File: src/rtl/fetch_pkg.sv
// Shared definitions for the fetch stage.
//   NOP_INSTR     : word injected into IF/ID on a bubble or squash
//   PC_INC        : sequential PC increment
//   next_pc_sel_t : source select for the next-PC mux
package fetch_pkg;

  localparam logic [31:0] NOP_INSTR = 32'h0000_0000;
  localparam logic [31:0] PC_INC    = 32'd4;

  typedef enum logic [2:0] {
    PC_HOLD,
    PC_SEQ,
    PC_BRANCH,
    PC_JUMP,
    PC_CALL_RS1,
    PC_RET
  } next_pc_sel_t;

endpackage

File: src/rtl/return_address_stack.sv
// Circular return-address stack.
// Ports:
//   clk, reset  : clock, asynchronous active-high reset
//   push, pop   : stack operations (never both in one cycle)
//   push_data   : return address to push
//   top         : current top entry, or EMPTY_TOP when the stack is empty
//   overflow    : one-cycle pulse after a push into a full stack
//   underflow   : one-cycle pulse after a pop from an empty stack
// A push into a full stack overwrites the oldest entry; the count saturates.
module return_address_stack #(
  parameter int unsigned RAS_DEPTH = 8,
  parameter logic [31:0] EMPTY_TOP = 32'h0000_0000
) (
  input  logic        clk,
  input  logic        reset,
  input  logic        push,
  input  logic        pop,
  input  logic [31:0] push_data,
  output logic [31:0] top,
  output logic        overflow,
  output logic        underflow
);
  import fetch_pkg::*;

  localparam int unsigned PtrW = $clog2(RAS_DEPTH);
  localparam int unsigned CntW = $clog2(RAS_DEPTH + 1);
  localparam logic [CntW-1:0] CntFull = CntW'(RAS_DEPTH);

  logic [31:0]     mem [RAS_DEPTH];
  logic [PtrW-1:0] ptrQ, ptrD, topIdx;
  logic [CntW-1:0] cntQ, cntD;
  logic            empty, full;
  logic            ovfQ, ovfD, unfQ, unfD;

  assign empty  = (cntQ == '0);
  assign full   = (cntQ == CntFull);
  // ptrQ points at the next free slot, so the top sits one below it (wrapping).
  assign topIdx = ptrQ - 1'b1;
  assign top    = empty ? EMPTY_TOP : mem[topIdx];

  always_comb begin
    ptrD = ptrQ;
    cntD = cntQ;
    ovfD = 1'b0;
    unfD = 1'b0;
    if (push) begin
      ptrD = ptrQ + 1'b1;
      if (full) begin
        ovfD = 1'b1;
      end else begin
        cntD = cntQ + 1'b1;
      end
    end else if (pop) begin
      if (empty) begin
        unfD = 1'b1;
      end else begin
        ptrD = ptrQ - 1'b1;
        cntD = cntQ - 1'b1;
      end
    end
  end

  always_ff @(posedge clk or posedge reset) begin
    if (reset) begin
      ptrQ <= '0;
      cntQ <= '0;
      ovfQ <= 1'b0;
      unfQ <= 1'b0;
    end else begin
      ptrQ <= ptrD;
      cntQ <= cntD;
      ovfQ <= ovfD;
      unfQ <= unfD;
    end
  end

  // Entry storage needs no reset: the count guards every read.
  always_ff @(posedge clk) begin
    if (push) begin
      mem[ptrQ] <= push_data;
    end
  end

  assign overflow  = ovfQ;
  assign underflow = unfQ;

endmodule

File: src/rtl/instruction_fetch.sv
// Fetch stage: PC register, next-PC selection, IF/ID register and RAS.
// Ports:
//   clk, reset            : clock, asynchronous active-high reset
//   stall                 : freeze PC, IF/ID and RAS
//   imem_addr/imem_rdata  : combinational instruction-memory interface
//   branchAddress, jumpAddress, callRs1Address : redirect targets from decode
//   SIG_*                 : decode-stage control flags
//   instruction, PC4, id_valid : IF/ID register contents
//   ras_overflow, ras_underflow : one-cycle RAS error pulses
// Optional (macro IF_PERF_COUNTERS_EN): perf_fetched, perf_squashed counters.
module instruction_fetch #(
  parameter logic [31:0] RESET_PC  = 32'h0000_0000,
  parameter int unsigned RAS_DEPTH = 8
) (
  input  logic        clk,
  input  logic        reset,
  input  logic        stall,
  output logic [31:0] imem_addr,
  input  logic [31:0] imem_rdata,
  input  logic [31:0] branchAddress,
  input  logic [31:0] jumpAddress,
  input  logic [31:0] callRs1Address,
  input  logic        SIG_EQ,
  input  logic        SIG_BEQ,
  input  logic        SIG_BNE,
  input  logic        SIG_Jump,
  input  logic        SIG_Call,
  input  logic        SIG_CALL_RS1,
  input  logic        SIG_RET,
  output logic [31:0] instruction,
  output logic [31:0] PC4,
  output logic        id_valid,
  output logic        ras_overflow,
  output logic        ras_underflow
`ifdef IF_PERF_COUNTERS_EN
  ,
  output logic [31:0] perf_fetched,
  output logic [31:0] perf_squashed
`endif
);
  import fetch_pkg::*;

  logic [31:0]  pcQ, pcD, pcPlus4;
  logic [31:0]  instrQ, instrD, pc4Q, pc4D;
  logic         validQ, validD;
  logic         ctrlEn, doRet, doCallRs1, doCall, doJump, brTaken;
  logic         redirect, rasPush, rasPop;
  logic [31:0]  rasTop;
  next_pc_sel_t pcSel;

  assign pcPlus4 = pcQ + PC_INC;

  // Decode flags only count when decode holds a real instruction that is
  // not being held by a hazard.
  assign ctrlEn    = validQ && !stall;
  assign doRet     = ctrlEn && SIG_RET;
  assign doCallRs1 = ctrlEn && !SIG_RET && SIG_CALL_RS1;
  assign doCall    = ctrlEn && !SIG_RET && !SIG_CALL_RS1 && SIG_Call;
  assign doJump    = ctrlEn && !SIG_RET && !SIG_CALL_RS1 && !SIG_Call && SIG_Jump;
  assign brTaken   = ctrlEn && !SIG_RET && !SIG_CALL_RS1 && !SIG_Call && !SIG_Jump &&
                     ((SIG_BEQ && SIG_EQ) || (SIG_BNE && !SIG_EQ));

  assign rasPush  = doCallRs1 || doCall;
  assign rasPop   = doRet;
  assign redirect = doRet || doCallRs1 || doCall || doJump || brTaken;

  always_comb begin
    pcSel = PC_SEQ;
    if (stall) begin
      pcSel = PC_HOLD;
    end else if (doRet) begin
      pcSel = PC_RET;
    end else if (doCallRs1) begin
      pcSel = PC_CALL_RS1;
    end else if (doCall || doJump) begin
      pcSel = PC_JUMP;
    end else if (brTaken) begin
      pcSel = PC_BRANCH;
    end
  end

  always_comb begin
    pcD = pcPlus4;
    unique case (pcSel)
      PC_HOLD:     pcD = pcQ;
      PC_SEQ:      pcD = pcPlus4;
      PC_BRANCH:   pcD = branchAddress;
      PC_JUMP:     pcD = jumpAddress;
      PC_CALL_RS1: pcD = callRs1Address;
      PC_RET:      pcD = rasTop;
      default:     pcD = pcPlus4;
    endcase
  end

  // IF/ID: hold on stall, squash the wrong-path word on redirect.
  always_comb begin
    instrD = imem_rdata;
    pc4D   = pcPlus4;
    validD = 1'b1;
    if (stall) begin
      instrD = instrQ;
      pc4D   = pc4Q;
      validD = validQ;
    end else if (redirect) begin
      instrD = NOP_INSTR;
      pc4D   = 32'h0;
      validD = 1'b0;
    end
  end

  always_ff @(posedge clk or posedge reset) begin
    if (reset) begin
      pcQ    <= RESET_PC;
      instrQ <= NOP_INSTR;
      pc4Q   <= 32'h0;
      validQ <= 1'b0;
    end else begin
      pcQ    <= pcD;
      instrQ <= instrD;
      pc4Q   <= pc4D;
      validQ <= validD;
    end
  end

  // Returning from an empty stack restarts at the reset vector.
  return_address_stack #(
    .RAS_DEPTH (RAS_DEPTH),
    .EMPTY_TOP (RESET_PC)
  ) u_ras (
    .clk       (clk),
    .reset     (reset),
    .push      (rasPush),
    .pop       (rasPop),
    .push_data (pc4Q),
    .top       (rasTop),
    .overflow  (ras_overflow),
    .underflow (ras_underflow)
  );

  assign imem_addr   = pcQ;
  assign instruction = instrQ;
  assign PC4         = pc4Q;
  assign id_valid    = validQ;

`ifdef IF_PERF_COUNTERS_EN
  logic [31:0] fetchedQ, squashedQ;

  always_ff @(posedge clk or posedge reset) begin
    if (reset) begin
      fetchedQ  <= 32'h0;
      squashedQ <= 32'h0;
    end else begin
      if (!stall && !redirect) begin
        fetchedQ <= fetchedQ + 32'd1;
      end
      if (redirect) begin
        squashedQ <= squashedQ + 32'd1;
      end
    end
  end

  assign perf_fetched  = fetchedQ;
  assign perf_squashed = squashedQ;
`endif

endmodule

File: config.mk
export PLATFORM = ihp-sg13g2
export DESIGN_NAME = instruction_fetch
export DESIGN_NICKNAME = d
export VERILOG_FILES = /design/src/rtl/fetch_pkg.sv /design/src/rtl/return_address_stack.sv /design/src/rtl/instruction_fetch.sv
export SDC_FILE = /design/constraint.sdc
export NUM_CORES = 1
export LEC_CHECK = 0
export BUFFER_PORTS_ARGS = -buffer_cell sg13g2_buf_4
export CAP_MARGIN = 20
export CORE_MARGIN = 20
export CORE_UTILIZATION = 23
export DETAILED_ROUTE_END_ITERATION = 7
export HOLD_SLACK_MARGIN = 0.08
export SYNTH_ARGS = -nofsm -noshare
export SYNTH_HDL_FRONTEND = slang
export SYNTH_SLANG_ARGS = --single-unit
File: constraint.sdc
create_clock -name clk -period 6.9 [get_ports clk]
set_input_delay 1.035 -clock clk [delete_from_list [all_inputs] [get_ports clk]]
set_output_delay 1.035 -clock clk [all_outputs]
set_load 0.01 [all_outputs]
# Word-level counts from Yosys, hierarchy flattened
# Memory sizes are Yosys's and may differ from the RTL's.
# Cells that the tools add are included.
[word_totals]
in_bits = 138
output_inout_bits = 99
memories = 1
ff_bits = 106
ram_bits = 256
wordCells = 75
[classes]
muxes = 24
n_reduce_logical = 30
addsub = 5
n_eq_ne = 7
[memory_table]
columns = ["name", "words", "word_bits", "read_ports", "rd_ports_with_merged_regs", "write_ports", "line_no", "text"]
rows = [
  ["u_ras.mem", 8, 32, 1, 0, 1, "return_address_stack.sv:29", "logic [31:0] mem [RAS_DEPTH];"],
]
[ops]
columns = ["operator", "count"]
rows = [
  ["32-bit case mux with 5 select lines", 1],
  ["32-bit two-way mux", 3],
  ["32-bit by 3-bit adder with 32-bit output (second input constant)", 1],
  ["3-bit two-way mux", 6],
  ["4-bit two-way mux", 4],
  ["1-bit logical AND", 12],
  ["1-bit two-way mux", 8],
  ["1-bit logical OR", 7],
  ["3-bit by 2-bit equality test with 1-bit output (second input constant)", 2],
  ["3-bit equality test (second input constant)", 2],
  ["1-bit zero test", 6],
  ["4-bit by 1-bit adder with 4-bit output (second input constant)", 1],
  ["4-bit equality test (second input constant)", 1],
  ["4-bit zero test", 1],
  ["2-bit two-way mux", 2],
  ["2-bit inequality test (second input constant)", 2],
  ["4-bit by 1-bit subtractor with 4-bit output (second input constant)", 1],
  ["3-bit by 1-bit adder with 3-bit output (second input constant)", 1],
  ["3-bit zero test", 1],
  ["3-bit AND reduction", 1],
  ["3-bit by 1-bit subtractor with 3-bit output (second input constant)", 1],
  ["2-bit AND reduction", 1],
  ["2-bit nonzero test", 1],
]

# Depth between registers and ports, before layout
# Gate-level depths: netlist of the first run.
[logic_depth]
word_depth = 14
mapped_depth = 10
ltp_nobuf = 6

# By module
# From an unflattened synthesis of the first run, not the netlist that was laid out.
[hier_totals]
cells_unflattened = 1692
area_unflattened_um2 = 33567.4
[modules_own_cells]
columns = ["module", "area_each_um2", "seq_area_each_um2", "n_inst", "cells_each"]
rows = [
  ["return_address_stack", 23129.9, 12982.0, 1, 997],
  ["instruction_fetch", 10437.5, 4751.9, 1, 695],
]

# Worst setup path before layout of the first run
# OpenSTA, ideal clock, no wires.
[synth_path]
kind = "input to register"
start = "input SIG_RET"
end = "register pcQ[28] (netlist: imem_addr[28])"
path_slack_ns = 4.828
arrival_time_ns = 1.952
setup_time_ns = 0.121
required_ns = 6.779
stages = 9
n_path_buf = 3
path_cell_list = "buf_2 > nor2_1 > buf_2 > and3_1 > buf_1 > a221oi_1 > and2_1 > and4_1 > nor3_2"
[synth_between]
elab_chain_cells = 13
elab_cells_between_ends = 22
classes_between = "eq/ne: 4; mux: 6; reduce/logical: 12"
[synth_rtl]
columns = ["element", "line_no", "text"]
rows = [
  ["start: declaration", "instruction_fetch.sv:29", "input logic SIG_RET,"],
  ["1-bit zero test", "n/a", ""],
  ["1-bit logical AND", "n/a", ""],
  ["1-bit logical AND", "instruction_fetch.sv:58, instruction_fetch.sv:59, instruction_fetch.sv:60", ""],
  ["1-bit logical AND", "instruction_fetch.sv:59, instruction_fetch.sv:60", ""],
  ["1-bit logical AND (2 in series)", "instruction_fetch.sv:60", "assign brTaken = ctrlEn && !SIG_RET && !SIG_CALL_RS1 && !SIG_Call && !SIG_Jump &&"],
  ["2-bit two-way mux", "instruction_fetch.sv:77", "end else if (brTaken) begin"],
  ["2-bit two-way mux", "instruction_fetch.sv:75", "end else if (doCall || doJump) begin"],
  ["3-bit two-way mux", "instruction_fetch.sv:73", "end else if (doCallRs1) begin"],
  ["3-bit two-way mux *", "instruction_fetch.sv:71", "end else if (doRet) begin"],
  ["3-bit two-way mux *", "instruction_fetch.sv:69", "if (stall) begin"],
  ["3-bit equality test, or another cell as far along", "instruction_fetch.sv:84", "unique case (pcSel)"],
  ["32-bit case mux with 5 select lines", "instruction_fetch.sv:84", ""],
  ["end signal: assignment", "instruction_fetch.sv:118", "pcQ <= pcD;"],
  ["end: declaration", "instruction_fetch.sv:43", "logic [31:0] pcQ, pcD, pcPlus4;"],
]
# Every way passes the cells marked *; elsewhere a longest branch is shown, timed or not.
# A chain may end at the register's enable or synchronous reset.

# Worst setup path in the final report of the first run
[layout_path]
start = "input stall"
end = "memory u_ras.mem[1][29]"
[layout_between]
elab_chain_cells = 8
elab_cells_between_ends = 9
classes_between = "mux: 2; reduce/logical: 7"
[layout_rtl]
columns = ["element", "line_no", "text"]
rows = [
  ["start: declaration", "instruction_fetch.sv:17", "input logic stall,"],
  ["1-bit zero test *", "instruction_fetch.sv:55", "assign ctrlEn = validQ && !stall;"],
  ["1-bit logical AND *", "instruction_fetch.sv:55", ""],
  ["1-bit logical AND *", "instruction_fetch.sv:57, instruction_fetch.sv:58", ""],
  ["1-bit logical AND (2 in series)", "instruction_fetch.sv:58", "assign doCall = ctrlEn && !SIG_RET && !SIG_CALL_RS1 && SIG_Call;"],
  ["1-bit logical OR *", "instruction_fetch.sv:63", "assign rasPush = doCallRs1 || doCall;"],
  ["1-bit two-way mux *", "return_address_stack.sv:79", "if (push) begin"],
  ["1-bit two-way mux (implied by the code) *", "return_address_stack.sv:80", "mem[ptrQ] <= push_data;"],
  ["end: declaration", "return_address_stack.sv:29", ""],
]
# Marked as above.

==> results.toml, run 1 <==
[run_status]
status = "complete, no violations"

[clock_network]
cts.hold.buffers_added = 0
clockBufferDepth = 3
ctsHtreeMaxLevel = 3
postCtsSetupRepairBufs = 0
cts_root_buf = "buf_16"
cts_tree = "done"
cts.sinks = 362
cts_resized = 0
cts_made_buffers = 55
clkLatencyLatePin_ns = 0.29
clkTransAtPathRegs_ns = 0.03

[layout]
final_core_util_pct = 28.4
area_delta_synth_final_pct = 22.1
multi_input_area_um2 = 13000
fillers = 9204
nets = 2237
final_cell_mix = "362 x dfrbpq_1, 288 x mux2_1, 256 x tiehi"
seq_area_um2 = 17700
drive_above_1_share_pct = 14.5
antennaDiodeCount = 0
final_common_cell = "dfrbpq_1"

[floorplanning]
ioPinCount = 237
dieWidth_um = 418
start_util_pct = 23.3
rows = 99
dieHeight_um = 418
die_area_um2 = 175000
n_tap_cell = 0
core-area_um2 = 141000

[power]
seqPwrFrac_pct = 52.7
p_sw_mw = 1.80
irDropWorstVdd_uv = 3570
p_sw_share_pct = 22.9
leakagePower_nw = 6590
intPower_mw = 6.05
p_comb_share_pct = 23.5
cellPowerDensity_nw_per_um2 = 196
clockPowerShare_pct = 23.9

[timing]
max_slew_margin_pct = 54.4
hold_viol = 0
tns_ns = 0
fin_crit_ns = 2.90
finalClockSkew_ns = 0.00557
finalSetupViolCount = 0
timing.final.ws_setup_ns = 4.00
tightest_slew_ns = 1.14
drv_fanout = 0
post-route-period-util_pct = 42.0
drv_slew = 0
max_freq_mhz = 345
rsz0062_at_grt = "false"

[min_path]
hp-class = "flop to flop"

[routing]
metal3RoutedLength_um = 43000
drc = 0
dr_wl_metal4_um = 1170
wirelength_um = 81900
ant_nets = 0
wire_per_inst_um = 39.0
drtIter0Drc = 692
vias = 12900
firstDrtPassIters = 4
wl_metal2_um = 37700
viasPerCell = 6.14

[placement]
place_ws_ns = 3.75
io_buffers = 236
gp_congestion = 0.593
hpwl_um = 65200

[worst_setup_path]
setup.worst_path.end_class = "flop"
crit_type = "input pin to flop"
worstPathRequired_ns = 7.07
startpoint_type = "input pin"
crit_arrival_ns = 3.07
regToRegSetupSlack_ns = 4.38
crit_fanout = 8

[logic_synthesis]
netlist_instances = 1554
syn_area_um2 = 32800
yosys_register_bits = 362
yosysUniqueCellTypes = 39
yosys_warnings = 1
syn_avg_cell_area_um2 = 21.1
yosysSeqAreaShare_pct = 54.0
synth_ff_type = "dfrbpq_1"

[grt]
first_global_vias = 13700
grtUsageTotal_pct = 5.98
grt-ovfl-total = 0
grt_max_degree = 9
antenna_found_initial = 0
grt_pass1_wl_um = 117000

[run]
maxCapViolations = 0
metrics by stage:
step                hold WS [ns]  cell area, µm²  power, mW  std cells
global route               0.306           40100       8.14       2100
global placement           0.280           37500       5.99       2042
floorplan                  0.293           34700       5.39       1809
finish                     0.289           40100       7.86       2100
detailed placement         0.284           37500       6.01       2042
CTS                        0.293           40100       7.87       2100
final cells by class:
class | count | area share (%)
tie cells | 256 | 4.63
inverters | 34 | 0.480
multi-input cells | 976 | 32.3
flip-flops and latches | 362 | 44.2
repair buffers | 414 | 11.8
clock buffers | 58 | 6.56
per-layer routing:
metal / vias up / global-route usage [%] / share of wire [%]
Metal5: - / 0 / 0.074
Metal1: 6653 / - / -
Metal3: 193 / 11.4 / 52
Metal2: 6033 / 12.5 / 46
Metal4: 9 / 0 / 1.4
critical path, stage by stage:
cell and delay [ns]:
buf_4 0.06, buf_1 0.17, nand2b_1 0.16, nor2_1 0.12, nand2b_1 0.21, nor2_2 0.15, nand2_1 0.23, buf_1 0.25
buf_1 0.28, buf_1 0.23, mux2_1 0.17
cells by family (layout without fill, tap and decap cells):
group	after synthesis	in the layout	share of synthesized area, %
DFF	362	362	54.0
and+or+nand+nor	361	361	9.50
muxes	328	328	20.5
AOI/OAI and AO/OA	253	253	7.99
buffers and inverters	215	506	6.50
xor gates and xnor gates	34	34	1.50
other	1	256	0.0221
power groups by stage:
stage | combinational (mW) | clock, mW | sequential [mW]
floorplan | 1.36 | 0 | 4.04
global placement | 1.83 | 0 | 4.15
detailed placement | 1.84 | 0 | 4.17
CTS | 1.85 | 1.88 | 4.14
global route | 1.99 | 1.95 | 4.20
finish | 1.85 | 1.88 | 4.14
final timing paths:
path / startpoint / to / depth (start not counted)
min in group asynchronous: reset / imem_addr[27] / 2
max: stall / u_ras.mem[1][29] / 11
min: instruction[16] / instruction[16] / 2
max in group asynchronous: reset / imem_addr[1] / 7
max reg2reg: imem_addr[3] / imem_addr[16] / 6
min reg2reg: instruction[16] / instruction[16] / 2
state kept, by name, indices dropped and copies added (netlist names):
name	cells
u_ras.mem	256
PC4	32
imem_addr	32
instruction	32
u_ras.cntQ	4
u_ras.ptrQ	3
id_valid	1
u_ras.overflow	1
u_ras.underflow	1
synthesized netlist by cell type, types with 2 or more instances:
cell type | n | area share [%]
a22oi_1 | 47 | 1.6
nand2_1 | 148 | 3.3
nor4_1 | 5 | 0.17
nand4_1 | 14 | 0.46
inv_1 | 32 | 0.53
nor3_1 | 26 | 0.72
buf_16 | 3 | 0.41
or3_1 | 4 | 0.15
xnor2_1 | 30 | 1.3
a221oi_1 | 30 | 1.3
nand3_1 | 42 | 1.2
nand3b_1 | 6 | 0.23
or2_1 | 9 | 0.25
o21ai_1 | 111 | 3.1
nand2b_1 | 24 | 0.66
buf_1 | 68 | 1.5
buf_8 | 16 | 1.1
buf_4 | 15 | 0.66
a21oi_1 | 42 | 1.2
nor2b_1 | 15 | 0.41
mux2_1 | 288 | 16
mux4_1 | 39 | 4.5
nor4_2 | 3 | 0.20
dfrbpq_1 | 362 | 54
buf_2 | 79 | 2.2
xor2_1 | 4 | 0.18
or4_1 | 3 | 0.13
nor2_1 | 36 | 0.80
and2_1 | 14 | 0.39
and3_1 | 4 | 0.15
and4_1 | 4 | 0.18
nor3_2 | 2 | 0.099
a21o_1 | 23 | 0.89
(Power assumes the default switching activity.)
==> run 2: changes to the inputs <==
- clock period: 6.9 -> 2.45 ns (I/O delays scaled with it)
==> run 2 against run 1 <==
  * Routed wire length is 0.13% higher
  * Sequential cell count unchanged
  * Clock skew up 0.0032 ns
  * Setup slack lost 3.6 ns
  * Die area unchanged
  * Sequential share of layout area decreased by 0.26 points
  * Final cell count up 1.0%
  * Hold slack lost 0.033 ns
==> results.toml, run 2 (synthesis gave the netlist of run 1 again) <==
[floorplanning]
die_area_um2 = 175000
dieHeight_um = 418
start_util_pct = 23.3
dieWidth_um = 418
ioPinCount = 237
rows = 99
n_tap_cell = 0
core-area_um2 = 141000

[layout]
seq_area_um2 = 17700
largest_register_ffs = 256
final_cell_mix = "362 x dfrbpq_1, 288 x mux2_1, 256 x tiehi"
final_core_util_pct = 28.6
regMostFlops = "u_ras.mem"
fillers = 9202
multi_input_area_um2 = 13000
nets = 2259
area_delta_synth_final_pct = 22.8
antennaDiodeCount = 0
drive_above_1_share_pct = 15.7
final_common_cell = "dfrbpq_1"

[worst_setup_path]
cp_slowest_cell = "or4_1"
slowest_delay_ns = 0.34
critical_path.cell_chain = "nand4_1 -> buf_1 -> buf_1 -> or4_1 -> nor4_2 -> nand4_1 -> a21o_1 -> a22oi_1"
crit_arrival_ns = 2.18
crit_type = "flop to flop"
worstPathRequired_ns = 2.60
path_depth = 8
worst_r2r_path_depth = 8
setup.worst_path.end_class = "flop"
crit_fanout = 8
regToRegSetupSlack_ns = 0.42
critPathBufInv = 2
startpoint_type = "flop"
cpLargestDelayFamily = "simple AND/OR/NAND/NOR gates"

[grt]
grt_pass1_wl_um = 117000
first_global_vias = 13900
antenna_found_initial = 0
grt-ovfl-total = 0
grt_max_degree = 9
grtUsageTotal_pct = 5.98

[placement]
place_ws_ns = 0.458
gp_congestion = 0.589
hpwl_um = 65200
io_buffers = 236

[clock_network]
clockBufferDepth = 3
clkTransAtPathRegs_ns = 0.03
cts_resized = 0
cts_root_buf = "buf_16"
cts_tree = "done"
cts.sinks = 362
cts.hold.buffers_added = 0
ctsHtreeMaxLevel = 3
postCtsSetupRepairBufs = 0
clkLatencyLatePin_ns = 0.28
cts_made_buffers = 55

[run]
maxCapViolations = 0

[timing]
post-route-period-util_pct = 82.7
drv_slew = 0
max_freq_mhz = 493
timing.final.ws_setup_ns = 0.423
rsz0062_at_grt = "false"
finalClockSkew_ns = 0.00877
hold_viol = 0
finalSetupViolCount = 0
tns_ns = 0
tightest_slew_ns = 0.594
drv_fanout = 0
whs_ns = 0.257
max_slew_margin_pct = 76.3
fin_crit_ns = 2.03

[power]
intPower_mw = 17.1
p_sw_mw = 5.02
irDropWorstVdd_uv = 8900
cellPowerDensity_nw_per_um2 = 548
seqPwrFrac_pct = 52.7
p_sw_share_pct = 22.7
clockPowerShare_pct = 23.8
p_comb_share_pct = 23.4
power_mw = 22.1
leakagePower_nw = 6570

[routing]
drtIter0Drc = 621
wirelength_um = 82100
ant_nets = 0
firstDrtPassIters = 4
viasPerCell = 6.15
drc = 0
wire_per_inst_um = 38.7
vias = 13000

[min_path]
hp-class = "input pin to flop"
hold_depth = 3

[run_status]
status = "complete, no violations"
[run 2: cell count changes in the layout (fill, tap and decap cells not counted)]
cell and delta:
buf_1 -8, buf_8 +1, buf_4 +2, buf_2 +27
[run 2: power by group through the flow]
stage                     registers (mW)  clock network (mW)  logic [mW]
after floorplan                     11.4                   0        3.82
after global placement              11.7                   0        5.13
after detailed placement            11.7                   0        5.16
after CTS                           11.7                5.29        5.20
after global routing                11.8                5.50        5.60
final                               11.7                5.27        5.18
[run 2: final timing paths]
kind                                  from               to
max                           imem_addr[3]    imem_addr[31]
min                         imem_rdata[27]  instruction[27]
max reg2reg                   imem_addr[3]    imem_addr[31]
min reg2reg                instruction[13]  instruction[13]
max in group asynchronous            reset     imem_addr[9]
min in group asynchronous            reset          PC4[18]
[run 2: metal layers]
metal	GRT usage (%)	wire, µm	up-vias
Metal4	0.0451	1350	2
Metal3	11.8	44300	219
Metal2	12.0	36400	6134
Metal5	0	28	-
Metal1	-	-	6685
[run 2: cell type report]
cell class	instances	share of cell area (%)
inverters	34	0.477
flip-flops and latches	362	44.0
multi-input cells	976	32.2
tie cells	256	4.61
clock buffers	58	6.52
repair buffers	436	12.3
[run 2: per-stage QoR]
| stage | instances | cell area (µm²) |
|---|---|---|
| CTS | 2122 | 40300 |
| floorplan | 1809 | 34700 |
| detailed placement | 2064 | 37700 |
| global placement | 2064 | 37700 |
| global route | 2122 | 40300 |
| finish | 2122 | 40300 |
[run 2: tightest hold or removal path, stage by stage]
cell     delay (ns)
buf_4          0.05
nand2_1        0.03
o21ai_1        0.05
